`src/rtl/fp32_pkg.sv`:
```
// Shared FP32 field widths, class encodings and helpers for the unpack/normalize block.
package fp32_pkg;

  localparam int unsigned WORD_W  = 32;
  localparam int unsigned EXP_W   = 8;
  localparam int unsigned FRAC_W  = 23;
  localparam int unsigned MANT_W  = 24;
  localparam int unsigned OEXP_W  = 10;
  localparam int unsigned CLASS_W = 3;
  localparam int unsigned LZC_W   = 5;

  localparam int FP32_BIAS  = 127;
  localparam int EXP_INFNAN = 128;
  localparam int EXP_SUBN   = -126;

  typedef enum logic [CLASS_W-1:0] {
    CLS_ZERO = 3'd0,
    CLS_SUBN = 3'd1,
    CLS_NORM = 3'd2,
    CLS_INF  = 3'd3,
    CLS_QNAN = 3'd4,
    CLS_SNAN = 3'd5
  } fp_class_e;

  typedef enum logic [1:0] {
    IDLE = 2'd0,
    NORM = 2'd1,
    HOLD = 2'd2
  } norm_state_e;

  typedef struct packed {
    logic              sign;
    logic [EXP_W-1:0]  exp;
    logic [FRAC_W-1:0] frac;
  } fp32_t;

  // Leading-zero count of a significand; returns MANT_W for an all-zero input.
  function automatic logic [LZC_W-1:0] lzc_mant(input logic [MANT_W-1:0] m);
    logic [LZC_W-1:0] n;
    logic             found;
    n     = LZC_W'(MANT_W);
    found = 1'b0;
    for (int i = MANT_W - 1; i >= 0; i--) begin
      if (!found && m[i]) begin
        n     = LZC_W'(int'(MANT_W) - 1 - i);
        found = 1'b1;
      end
    end
    return n;
  endfunction

endpackage

```
`src/rtl/fp32_class_decode.sv`:
```
// Combinational split of an FP32 word into sign/exponent/fraction fields plus class.
module fp32_class_decode
  import fp32_pkg::*;
(
  input  logic [WORD_W-1:0] word,
  output fp_class_e         class_c,
  output logic              sign_c,
  output logic [EXP_W-1:0]  exp_field_c,
  output logic [FRAC_W-1:0] frac_field_c
);

  fp32_t f;

  assign f            = fp32_t'(word);
  assign sign_c       = f.sign;
  assign exp_field_c  = f.exp;
  assign frac_field_c = f.frac;

  // All-ones exponent is inf/NaN; fraction MSB separates quiet from signalling NaN.
  always_comb begin
    class_c = CLS_NORM;
    if (f.exp == '0) begin
      class_c = (f.frac == '0) ? CLS_ZERO : CLS_SUBN;
    end else if (f.exp == '1) begin
      if (f.frac == '0) begin
        class_c = CLS_INF;
      end else begin
        class_c = f.frac[FRAC_W-1] ? CLS_QNAN : CLS_SNAN;
      end
    end
  end

endmodule

```
`src/rtl/fp32_unpack_norm.sv`:
```
// FP32 unpacker: classifies an operand and normalizes subnormals by iterative left shift.
// Define FP32_UNPACK_DAZ_EN to flush subnormals to zero instead of normalizing them.
module fp32_unpack_norm
  import fp32_pkg::*;
#(
  parameter int unsigned SHIFT_STEP = 1
) (
  input  logic               clk,
  input  logic               rst,
  input  logic               in_valid,
  output logic               in_ready,
  input  logic [WORD_W-1:0]  in_data,
  output logic               out_valid,
  input  logic               out_ready,
  output logic               out_sign,
  output logic [OEXP_W-1:0]  out_exp,
  output logic [MANT_W-1:0]  out_mant,
  output logic [CLASS_W-1:0] out_class
);

  localparam logic [LZC_W-1:0] STEP = LZC_W'(SHIFT_STEP);

  norm_state_e       state, state_n;
  fp_class_e         class_r, class_n;
  logic              in_ready_n, out_valid_n, sign_n;
  logic [OEXP_W-1:0] exp_n;
  logic [MANT_W-1:0] mant_n;

  fp_class_e         dec_class_c;
  logic              dec_sign_c;
  logic [EXP_W-1:0]  dec_exp_c;
  logic [FRAC_W-1:0] dec_frac_c;

  logic [LZC_W-1:0]  lz_c, sh_c;
  logic [MANT_W-1:0] shifted_c;

  fp32_class_decode u_decode (
    .word         (in_data),
    .class_c      (dec_class_c),
    .sign_c       (dec_sign_c),
    .exp_field_c  (dec_exp_c),
    .frac_field_c (dec_frac_c)
  );

  // One normalization step: shift by at most STEP, never past the leading one.
  assign lz_c      = lzc_mant(out_mant);
  assign sh_c      = (lz_c < STEP) ? lz_c : STEP;
  assign shifted_c = out_mant << sh_c;
  assign out_class = CLASS_W'(class_r);

  always_ff @(posedge clk or posedge rst) begin
    if (rst) begin
      state     <= IDLE;
      in_ready  <= 1'b0;
      out_valid <= 1'b0;
      out_sign  <= 1'b0;
      out_exp   <= '0;
      out_mant  <= '0;
      class_r   <= CLS_ZERO;
    end else begin
      state     <= state_n;
      in_ready  <= in_ready_n;
      out_valid <= out_valid_n;
      out_sign  <= sign_n;
      out_exp   <= exp_n;
      out_mant  <= mant_n;
      class_r   <= class_n;
    end
  end

  always_comb begin
    state_n = state;
    sign_n  = out_sign;
    exp_n   = out_exp;
    mant_n  = out_mant;
    class_n = class_r;

    case (state)
      IDLE: begin
        if (in_valid && in_ready) begin
          sign_n  = dec_sign_c;
          class_n = dec_class_c;
          state_n = HOLD;
          case (dec_class_c)
            CLS_NORM: begin
              exp_n  = OEXP_W'(dec_exp_c) - OEXP_W'(FP32_BIAS);
              mant_n = {1'b1, dec_frac_c};
            end
            CLS_INF, CLS_QNAN, CLS_SNAN: begin
              exp_n  = OEXP_W'(EXP_INFNAN);
              mant_n = {1'b0, dec_frac_c};
            end
            CLS_SUBN: begin
`ifdef FP32_UNPACK_DAZ_EN
              class_n = CLS_ZERO;
              exp_n   = '0;
              mant_n  = '0;
`else
              exp_n   = OEXP_W'(EXP_SUBN);
              mant_n  = {1'b0, dec_frac_c};
              state_n = NORM;
`endif
            end
            default: begin
              exp_n  = '0;
              mant_n = '0;
            end
          endcase
        end
      end
      NORM: begin
        mant_n = shifted_c;
        exp_n  = out_exp - OEXP_W'(sh_c);
        if (shifted_c[MANT_W-1]) begin
          state_n = HOLD;
        end
      end
      HOLD: begin
        if (out_ready) begin
          state_n = IDLE;
        end
      end
      default: state_n = IDLE;
    endcase

    in_ready_n  = (state_n == IDLE);
    out_valid_n = (state_n == HOLD);
  end

endmodule

```
`config.mk`:
```
export PLATFORM = asap7
export DESIGN_NAME = fp32_unpack_norm
export DESIGN_NICKNAME = d
export VERILOG_FILES = /design/src/rtl/fp32_pkg.sv /design/src/rtl/fp32_class_decode.sv /design/src/rtl/fp32_unpack_norm.sv
export SDC_FILE = /design/constraint.sdc
export NUM_CORES = 1
export LEC_CHECK = 0
export ABC_AREA = 1
export BUFFER_PORTS_ARGS = -buffer_cell BUFx2_ASAP7_75t_R
export CAP_MARGIN = 15
export CORE_MARGIN = 0.75
export CORE_UTILIZATION = 47
export CORNER = BC
export DETAILED_ROUTE_END_ITERATION = 10
export PLACE_DENSITY = 0.7
export SLEW_MARGIN = 25
export SYNTH_ARGS = -nofsm -noshare
export SYNTH_HDL_FRONTEND = slang
export SYNTH_SLANG_ARGS = --single-unit
```
`constraint.sdc`:
```
# times in ps, capacitances in fF
create_clock -name clk -period 203 [get_ports clk]
set_input_delay 20.3 -clock clk [delete_from_list [all_inputs] [get_ports clk]]
set_output_delay 20.3 -clock clk [all_outputs]
set_load 5 [all_outputs]
```
==> metrics, run 1 <==
internal reg-to-reg setup slack 9 ps; Comb pwr share between 50 and 60%; number of clock buffers inserted by TritonCTS 5; Clk pwr share 9.3%; DRT iter0 DRCs approximately 100; Worst Path Required 231 ps; highest net fanout along the worst path 3; total grt overflow 0; Routed WL 784 um; hold_sp in_data[4]; count of final setup violators 0; Total GRT Usage between 8 and 9%; clk buf depth 2; Die W around 10 um; site row count 33; Setup TNS 0 ps; share of post-route cells with drive strength above 1 about two fifths; post-synthesis sequential area ratio between 40% and 50%; ratio of final minimum period to clock period between 90 and 100%; Fin. Hold Viols 0; later-pin clock latency in the skew report between 30 and 40 ps; switch share between 40% and 50%; area growth from synthesis to layout 26.81%; number of global-route vias before repair 2874; cell-internal power between 1 and 1.5 mW; clock sink total 41; drt wl/cell approximately 1.7 um; Finished Layout Cells 473; main area contributors after synthesis DFFASRHQNx1 (41%), AND2x2 (8.3%), AO21x1 (8.1%); drt drc 0; H-tree levels 2; M2 WL roughly 290 um; first-pass GRT wire length ~1300 um; Crit Path Class reg -> reg; Syn. warnings 1; multi-input logic area between 15 and 20 sq um; starting density of the core 47.39%; min-delay worst type in -> reg; total power roughly 1.8 mW; Max rail drop VDD 6.865 mV; nets@finish ~440; diode count 0; syn avg cell area around 0.13 sq um; Max transition margin a little under three quarters; post_cts resized 0; dominant cell type by area after synthesis DFFASRHQNx1; die area between 100 and 150 sq um; via count 2956; reported net switching power approximately 0.80 mW; Clk pin slew, worst setup/hold paths around 30 ps; synthesized cell area 37.85 sq um; status finished, final reports clean; Max Clk Rate between 5000 and 6000 MHz; Via density between 6 and 7; P_leak around 24 nW; Final Max Slew Viols 0; sequential share of power 32.5%; CORE AREA 79.87 sq um; RSZ-0062 raised after global routing no; library cells used by synthesis 35; ANT nets after route 0; Crit. End Element flop; CTS tree done; Startpoint Class flop; cells after synthesis 281; #FFs+latches synth 41; GPL Wtd Cong ~0.55; M3 wire len ~390 um; register area about 16 sq um; top cell type's share of synthesized area roughly two fifths; CTS Root Cell BUFx2; max-cap viol count 0; Detailed Routing Iterations Pass 1 2; # IOs 76; IO Port Bufs between 70 and 80; DP HPWL approximately 610 um; Worst Path Arrival 222 ps; Die Ht about 10 um; M4 WL post-DR between 70 and 80 um; fillers 458; final critical-path required period 193.6 ps; placed insts roughly 460; max layer used M5; Worst Setup SP out_mant[23]; skew final between 3 and 4 ps; FF-to-FF Start out_mant[23]; P per Cell Area around 38000 mW/mm^2; Worst-Margin Slew 91.91 ps; largest net degree at the start of global routing 42
Yosys cell counts, drive strengths merged:
library cell   n
OR2            2
BUF           10
AO221          3
AO22          22
AND4           1
AO21          36
OA21           3
OA211          1
AO32           2
NOR3           4
NAND2         11
AND3           8
INV           51
OR3            2
DFFASRHQN     41
NAND3          6
XOR2           5
OA22           1
AOI21          8
OR4            5
AND2          37
TIEHI          1
OAI21          5
NOR2          15
AOI22          1
power by group through the flow:
stage                     Sequential (mW)  Combinational [mW]  Clock, mW
after floorplan                     0.595               0.812          0
after global placement              0.599                1.05          0
after detailed placement            0.600                1.05          0
after CTS                           0.590                1.05      0.168
after global routing                0.597                1.10      0.178
final                               0.588                1.05      0.168
path summary, 6_finish.rpt:
kind / to / cells after the start
hold reg to reg: out_class[0] / 1
setup / recovery: out_exp[8] / 8
hold / removal: out_mant[4] / 3
setup reg to reg: out_exp[8] / 8
min in group asynchronous: out_mant[16] / 3
max in group asynchronous: out_exp[5] / 3
stage by stage:
step / instance area, sq um / util, % / hold WS [ps] / setup WS, ps
floorplan: 39.60 / - / 25.67 / 12.24
global placement: 47.08 / 58.94 / 40.13 / 16.94
detailed placement: 47.08 / 58.94 / 40.08 / 13.48
CTS: 47.91 / 59.99 / 3.140 / 8.659
global route: 48.00 / 60.09 / 1.454 / 2.040
finish: 48.00 / 60.09 / 3.235 / 9.426
kinds of logic after synthesis:
| kind of cell | Yosys count | synth area share [%] |
|---|---|---|
| xor gates and xnor gates | 5 | 2.119 |
| other | 1 | 0.1156 |
| buffers and inverters | 61 | 8.205 |
| AOI/OAI and AO/OA | 82 | 23.65 |
| and+or+nand+nor | 91 | 24.85 |
| DFF | 41 | 41.06 |
state kept, by name, summed over array words and instances, names as in the netlist:
name       flops
state          1
out_exp       10
out_mant      24
out_class      3
in_ready       1
out_valid      1
out_sign       1
worst max-delay path: stages (launching register included):
cell and delay, ps:
DFFASRHQNx1 58, NAND2x2 19, NOR3x1 18, NAND3x1 18
NOR3x1 21, NAND2x1 14, NAND2x1 7, AO21x1 17
AOI21x1 9
per-layer routing:
layer  global-route usage [%]  vias up
M1                          -     1138
M2                      19.78     1589
M3                      18.56      188
M4                      2.905       41
M5                      2.681        0
M6                          0        0
M7                          0        -
cell type report:
cell class | count | area share, %
Inverter | 51 | 4.830
Clock buffer | 7 | 1.276
Clock inverter | 1 | 0.1519
Tap cell | 66 | 4.010
Sequential cell | 41 | 32.38
Tie cell | 41 | 3.736
Multi-Input combinational cell | 178 | 39.91
Timing Repair Buffer | 88 | 13.70
placed cells by master, fill, tap and decap left out, types with 2 or more instances in the layout:
master,netlist,routed
BUFx2,6,83
INVx1,46,46
DFFASRHQNx1,41,41
TIEHIx1,1,41
AND2x2,36,36
AO21x1,35,35
AO22x1,22,22
NOR2x1,13,13
BUFx3,4,11
NAND2x1,10,10
AOI21x1,8,8
NAND3x1,6,6
OR4x1,5,5
OAI21x1,5,5
XOR2x2,5,5
INVx2,4,4
NOR3x1,4,4
AND3x1,4,4
AND3x4,3,3
OA21x2,3,3
AO221x1,3,3
OR2x2,2,2
INVx3,1,2
NOR2x2,2,2
AO32x1,2,2
what timing repair did:
action,4_1_cts,5_1_grt
hold buffers,2,0
hold endpoints to repair,2,0
setup endpoints to repair,0,1
setup buffers,0,1
Power figures use the tool's default switching activity.
==> inputs of run 2 (changes only) <==
==> constraint.sdc (replaced) <==
# times in ps, capacitances in fF
create_clock -name clk -period 200 [get_ports clk]
set_input_delay 20 -clock clk [delete_from_list [all_inputs] [get_ports clk]]
set_output_delay 20 -clock clk [all_outputs]
set_load 5 [all_outputs]
==> run 2 against run 1 <==
  * Clock power about the same
  * Global-route usage increased by 0.095 points
  * Clock-buffer cell count unchanged
  * Via count shrank 0.71%
  * Power up 1.1%
  * Register-to-register slack got worse by 3 ps
  * Combinational power barely moved
  * Sequential share of layout area about the same
  * Critical path depth unchanged
  * Wire length is 0.51% lower
  * Utilization about the same
  * Design area barely moved
  * Critical path type unchanged
  * Largest power group unchanged
==> metrics, run 2 (synthesis gave the netlist of run 1 again) <==
later-pin clock latency in the skew report 40 ps (about the same); highest net fanout along the worst path 4 (+1); Worst Setup SP out_exp[0]; nets@finish 442 (unchanged); IO Port Bufs 75 (unchanged); final critical-path required period 194.0 ps (+0.4475 ps); M4 WL post-DR 73 um (-5.2%); first-pass GRT wire length 1284 um (-0.23%); Worst-Margin Slew 94.35 ps (+2.434 ps); most common cell after layout, fill and taps aside BUFx2; Fin. Hold Viols 0 (unchanged); register area 15.54 sq um (unchanged); CTS tree done; Routed WL 780 um (-0.51%); Worst Hold Path EP out_mant[4]; commonest cells after routing, fill and taps aside BUFx2 (84), INVx1 (46), DFFASRHQNx1 (41), TIEHIx1 (41), AND2x2 (36); hold_sp in_data[4]; Via density 6.205 (-0.71%); drt wl/cell 1.649 um (-0.51%); diode count 0 (unchanged); largest net degree at the start of global routing 42 (unchanged); die area 109.7 sq um (unchanged); # IOs 76 (unchanged); Post-CTS Setup Inserts 0 (unchanged); share of post-route cells with drive strength above 1 39.31% (unchanged); starting density of the core 47.39% (unchanged); Max Clk Rate 5154 MHz (-0.23%); number of global-route vias before repair 2883 (+0.31%); fillers 484 (+5.7%); number of clock buffers inserted by TritonCTS 5 (unchanged); Clk pin slew, worst setup/hold paths 29 ps (about the same); cells on worst reg2reg path 8 (unchanged); Setup TNS 0 ps (unchanged); DRT iter0 DRCs 50 (-49%); via count 2935 (-0.71%); ratio of final minimum period to clock period 97.01% (+1.7 points); reg2reg end out_exp[8]; Worst Path Required 227 ps (-4 ps); site row count 33 (unchanged); RSZ-0062 raised after global routing yes; min-delay worst type in -> reg; Crit Path Class reg -> reg; Max transition margin 70.52% (-0.76 points); drt drc 0 (unchanged); Die Ht 10.47 um (unchanged); max-cap viol count 0 (unchanged); H-tree levels 2 (unchanged); worst hold path depth 3 (unchanged); Total GRT Usage 9.082% (+0.095 points); Die W 10.47 um (unchanged); Final Max Slew Viols 0 (unchanged); count of final setup violators 0 (unchanged); FF-to-FF Start out_exp[0]; M3 wire len 370 um (-4.6%); GPL Wtd Cong 0.5447 (-0.58%); CORE AREA 79.87 sq um (unchanged); total grt overflow 0 (unchanged); Top reg by flops out_mant; internal reg-to-reg setup slack 6 ps (-3 ps); Max rail drop VDD 7.517 mV (+9.5%); status finished, final reports clean; clk buf depth 2 (unchanged); CTS Root Cell BUFx2; P_leak 23.81 nW (about the same); M2 WL 302 um (+4.5%); total power 1.830 mW (+1.1%); P per Cell Area 38140 mW/mm^2 (+1.1%); Startpoint Class flop; area growth from synthesis to layout 26.77% (about the same); max reg flops 24 (unchanged); DP HPWL 603 um (-0.71%); clock sink total 41 (unchanged); Detailed Routing Iterations Pass 1 4 (+2); multi-input logic area 19.16 sq um (unchanged); ANT nets after route 0 (unchanged); skew final 3.813 ps (+0.1623 ps); Worst Path Arrival 221 ps (about the same); Crit. End Element flop
run 2: cell types whose count changed in the layout (fill, tap and decap cells not counted):
cell,delta
BUFx2,+1
BUFx3,-1
run 2: worst max path at each step:
stage | endpoint | slack [ps] | cells past startpoint
after floorplan | out_exp[8] | 9 | 8
after global placement | out_exp[8] | 14 | 8
after detailed placement | out_exp[8] | 11 | 8
after CTS | out_exp[8] | 5 | 8
after global routing | out_exp[8] | -2 | 8
final | out_exp[8] | 6 | 8
run 2: metal layers:
layer / global-route usage (%) / share of wire (%)
M6: 0 / 0
M7: 0 / 0
M4: 3.236 / 9.4
M3: 17.63 / 47
M5: 3.294 / 4.4
M2: 20.54 / 39
run 2: final cells by class:
type                       count  share of cell area, %
clock inverter                 1                 0.1519
inverter                      51                  4.831
timing repair buffer          88                  13.67
multi-input combinational    178                  39.93
clock buffer                   7                  1.276
tie                           41                  3.737
tap                           66                  4.011
sequential                    41                  32.39
run 2: through the flow:
| stage | util [%] | worst slack [ps] | std cells | area, sq um | hold WS, ps |
|---|---|---|---|---|---|
| 5_1_grt | 60.08 | -1.713 | 473 | 47.98 | 0.7839 |
| 3_3_place_gp | 58.94 | 14.16 | 462 | 47.08 | 39.75 |
| 2_1_floorplan | - | 9.238 | 321 | 39.60 | 25.37 |
| 4_1_cts | 59.99 | 5.290 | 472 | 47.91 | 1.849 |
| 3_5_place_dp | 58.94 | 10.60 | 462 | 47.08 | 39.68 |
| 6_report | 60.08 | 5.979 | 473 | 47.98 | 3.417 |
run 2: where the power goes:
part / switching (mW) / total, mW / internal [mW] / leakage, nW
logic: 0.613 / 1.06 / 0.449 / 18.6
registers: 0.0922 / 0.598 / 0.506 / 4.73
clock network: 0.104 / 0.170 / 0.0655 / 0.462
run 2: timing repair:
action                                  in CTS  in global routing
endpoints found under the setup margin       0                  2
endpoints found under the hold margin        2                  1
hold buffers                                 2                  1
gates resized for setup                      0                  0
run 2: worst max-delay path, cell delays in order (launching register included):
cell	delay, ps
DFFASRHQNx1	60
NAND2x2	18
NOR3x1	18
NAND3x1	18
NOR3x1	21
NAND2x1	13
NAND2x1	7
AO21x1	17
AOI21x1	9
==> inputs of run 3 (changes only) <==
--- a/config.mk
+++ b/config.mk
@@ -8,11 +8,13 @@
 export ABC_AREA = 1
 export BUFFER_PORTS_ARGS = -buffer_cell BUFx2_ASAP7_75t_R
 export CAP_MARGIN = 15
+export CELL_PAD_IN_SITES_DETAIL_PLACEMENT = 0
+export CELL_PAD_IN_SITES_GLOBAL_PLACEMENT = 1
 export CORE_MARGIN = 0.75
-export CORE_UTILIZATION = 47
+export CORE_UTILIZATION = 42
 export CORNER = BC
 export DETAILED_ROUTE_END_ITERATION = 10
-export PLACE_DENSITY = 0.7
+export PLACE_DENSITY = 0.78
 export SLEW_MARGIN = 25
 export SYNTH_ARGS = -nofsm -noshare
 export SYNTH_HDL_FRONTEND = slang
==> run 3 against run 2 <==
  * Die area increased by 10%
  * First-iteration DRC count rose by 46%
  * Design area is 1.2% higher
  * Hold slack got worse by 0.42 ps
  * Clock-buffer cell count down 1
  * Cell count increased by 1.3%
  * Utilization down 4.1 points
==> metrics, run 3 (synthesis gave the netlist of run 1 again) <==
Max transition margin 69.29% (-1.2 points); ratio of final minimum period to clock period 96.16% (-0.85 points); internal reg-to-reg setup slack 8 ps (+2 ps); final critical-path required period 192.3 ps (-1.706 ps); CORE AREA 86.75 sq um (+8.6%); placed insts 466 (+0.87%); Setup TNS 0 ps (unchanged); Crit. End Element flop; ANT nets after route 0 (unchanged); Detailed Routing Iterations Pass 1 3 (-1); Max Clk Rate 5200 MHz (+0.89%); max incr delay on CP 57 ps (-3 ps); number of clock buffers inserted by TritonCTS 5 (unchanged); Startpoint Class flop; Setup WS post-layout 7.685 ps (+1.706 ps); first-pass GRT wire length 1312 um (+2.2%); count of final setup violators 0 (unchanged); via count 2974 (+1.3%); Final Cell Area 48.54 sq um (+1.2%); Worst Path Required 227 ps (about the same); Area after DPL 47.37 sq um (+0.62%); Worst Path Arrival 219 ps (-2 ps); GPL Wtd Cong 0.5645 (+3.6%); later-pin clock latency in the skew report 40 ps (about the same); Top reg by flops out_mant; DP HPWL 626.8 um (+3.9%); highest net fanout along the worst path 3 (-1); Final Max Slew Viols 0 (unchanged); starting density of the core 43.63% (-3.8 points); Total GRT Usage 8.381% (-0.70 points); Finished Layout Cells 479 (+1.3%); Die Ht 10.99 um (+5.0%); status finished, final reports clean; share of post-route cells with drive strength above 1 39.90% (+0.59 points); min-delay worst type in -> async; CTS Root Cell BUFx2; most common cell after layout, fill and taps aside BUFx2; RSZ-0062 raised after global routing no; Max rail drop VDD 9.455 mV (+26%); Worst Hold Slack 2.997 ps (-0.4203 ps); Clk pin slew, worst setup/hold paths 28 ps (about the same); commonest cells after routing, fill and taps aside BUFx2 (82), INVx1 (46), DFFASRHQNx1 (41), TIEHIx1 (41), AND2x2 (36); Fin. Hold Viols 0 (unchanged); Via density 6.209 (about the same); H-tree levels 2 (unchanged); max reg flops 24 (unchanged); number of global-route vias before repair 2835 (-1.7%); P_leak 24.44 nW (+2.6%); critical path's top delay family simple AND/OR/NAND/NOR gates; largest net degree at the start of global routing 42 (unchanged); total power 1.857 mW (+1.5%); max-cap viol count 0 (unchanged); drt drc 0 (unchanged); DRT iter0 DRCs 73 (+46%); Cell Chain, Critical Path NAND2x2 -> NOR3x1 -> NAND3x1 -> NOR3x1 -> NAND2x1 -> NAND2x1 -> AO21x1 -> AOI21x1; drt wl/cell 1.699 um (+3.1%); cell at the slowest stage of the critical path DFFASRHQNx1; diode count 0 (unchanged); total grt overflow 0 (unchanged); # IOs 76 (unchanged); P per Cell Area 38250 mW/mm^2 (+0.30%); nets@finish 447 (+1.1%); Critical path buffers and inverters 0 (unchanged); IO Port Bufs 75 (unchanged); clock sink total 41 (unchanged); die area 120.8 sq um (+10%); Util after Layout 55.95% (-4.1 points); CTS tree done; skew final 3.162 ps (-0.6507 ps); Routed WL 814 um (+4.4%); Die W 10.99 um (+5.0%); Crit Path Class reg -> reg; worst slack, placed 9.218 ps (-1.378 ps); area growth from synthesis to layout 28.23%; Worst-Margin Slew 98.26 ps (+3.917 ps); site row count 34 (+3.0%); clk buf depth 2 (unchanged)
## run 3: cell types whose count changed in the layout (fill, tap and decap cells not counted)
cell | previous run | this run
BUFx3 | 10 | 15
BUFx2 | 84 | 82
BUFx12 | 0 | 1
BUFx6f | 0 | 1
BUFx8 | 1 | 0
## run 3: area by class of cell
cell class	count	area [sq um]
Inverter	51	2.318
Timing Repair Buffer	93	7.071
Tap cell	68	1.983
Clock buffer	6	0.5978
Multi-Input combinational cell	178	19.16
Clock inverter	1	0.07290
Sequential cell	41	15.54
Fill cell	539	38.21
Tie cell	41	1.793
## run 3: path summary, 6_finish.rpt
kind | from | to | depth (start not counted)
worst max-delay path | out_exp[0] | out_exp[8] | 8
worst min-delay path | rst | out_mant[16] | 3
worst max register to register | out_exp[0] | out_exp[8] | 8
worst min register to register | out_class[0] | out_class[0] | 1
max in group asynchronous | rst | out_exp[4] | 3
min in group clk | in_data[4] | out_mant[4] | 3
## run 3: where the power goes
group | switching (mW) | internal, mW
registers | 0.0917 | 0.506
clock network | 0.102 | 0.0706
logic | 0.620 | 0.465
total | 0.814 | 1.04
## run 3: repair_timing
| item | CTS | global route |
|---|---|---|
| resized for setup | 0 | 0 |
| setup endpoints to repair | 0 | 1 |
| hold buffers | 2 | 0 |
| setup buffers | 0 | 4 |
| endpoints found under the hold margin | 2 | 0 |
## run 3: tightest hold or removal path, stage by stage
cell and delay, ps:
BUFx2 10, INVx1 5, BUFx3 38
## run 3: metal layers
| layer | vias to the layer above | global-route usage (%) | share of wire [%] | wire length, um |
|---|---|---|---|---|
| M7 | - | 0 | 0 | 0 |
| M6 | 0 | 0 | 0 | 0 |
| M5 | 0 | 2.923 | 4.5 | 37 |
| M4 | 48 | 2.446 | 6.4 | 52 |
| M3 | 156 | 16.93 | 49 | 395 |
| M2 | 1623 | 18.63 | 40 | 329 |
| M1 | 1147 | - | - | - |
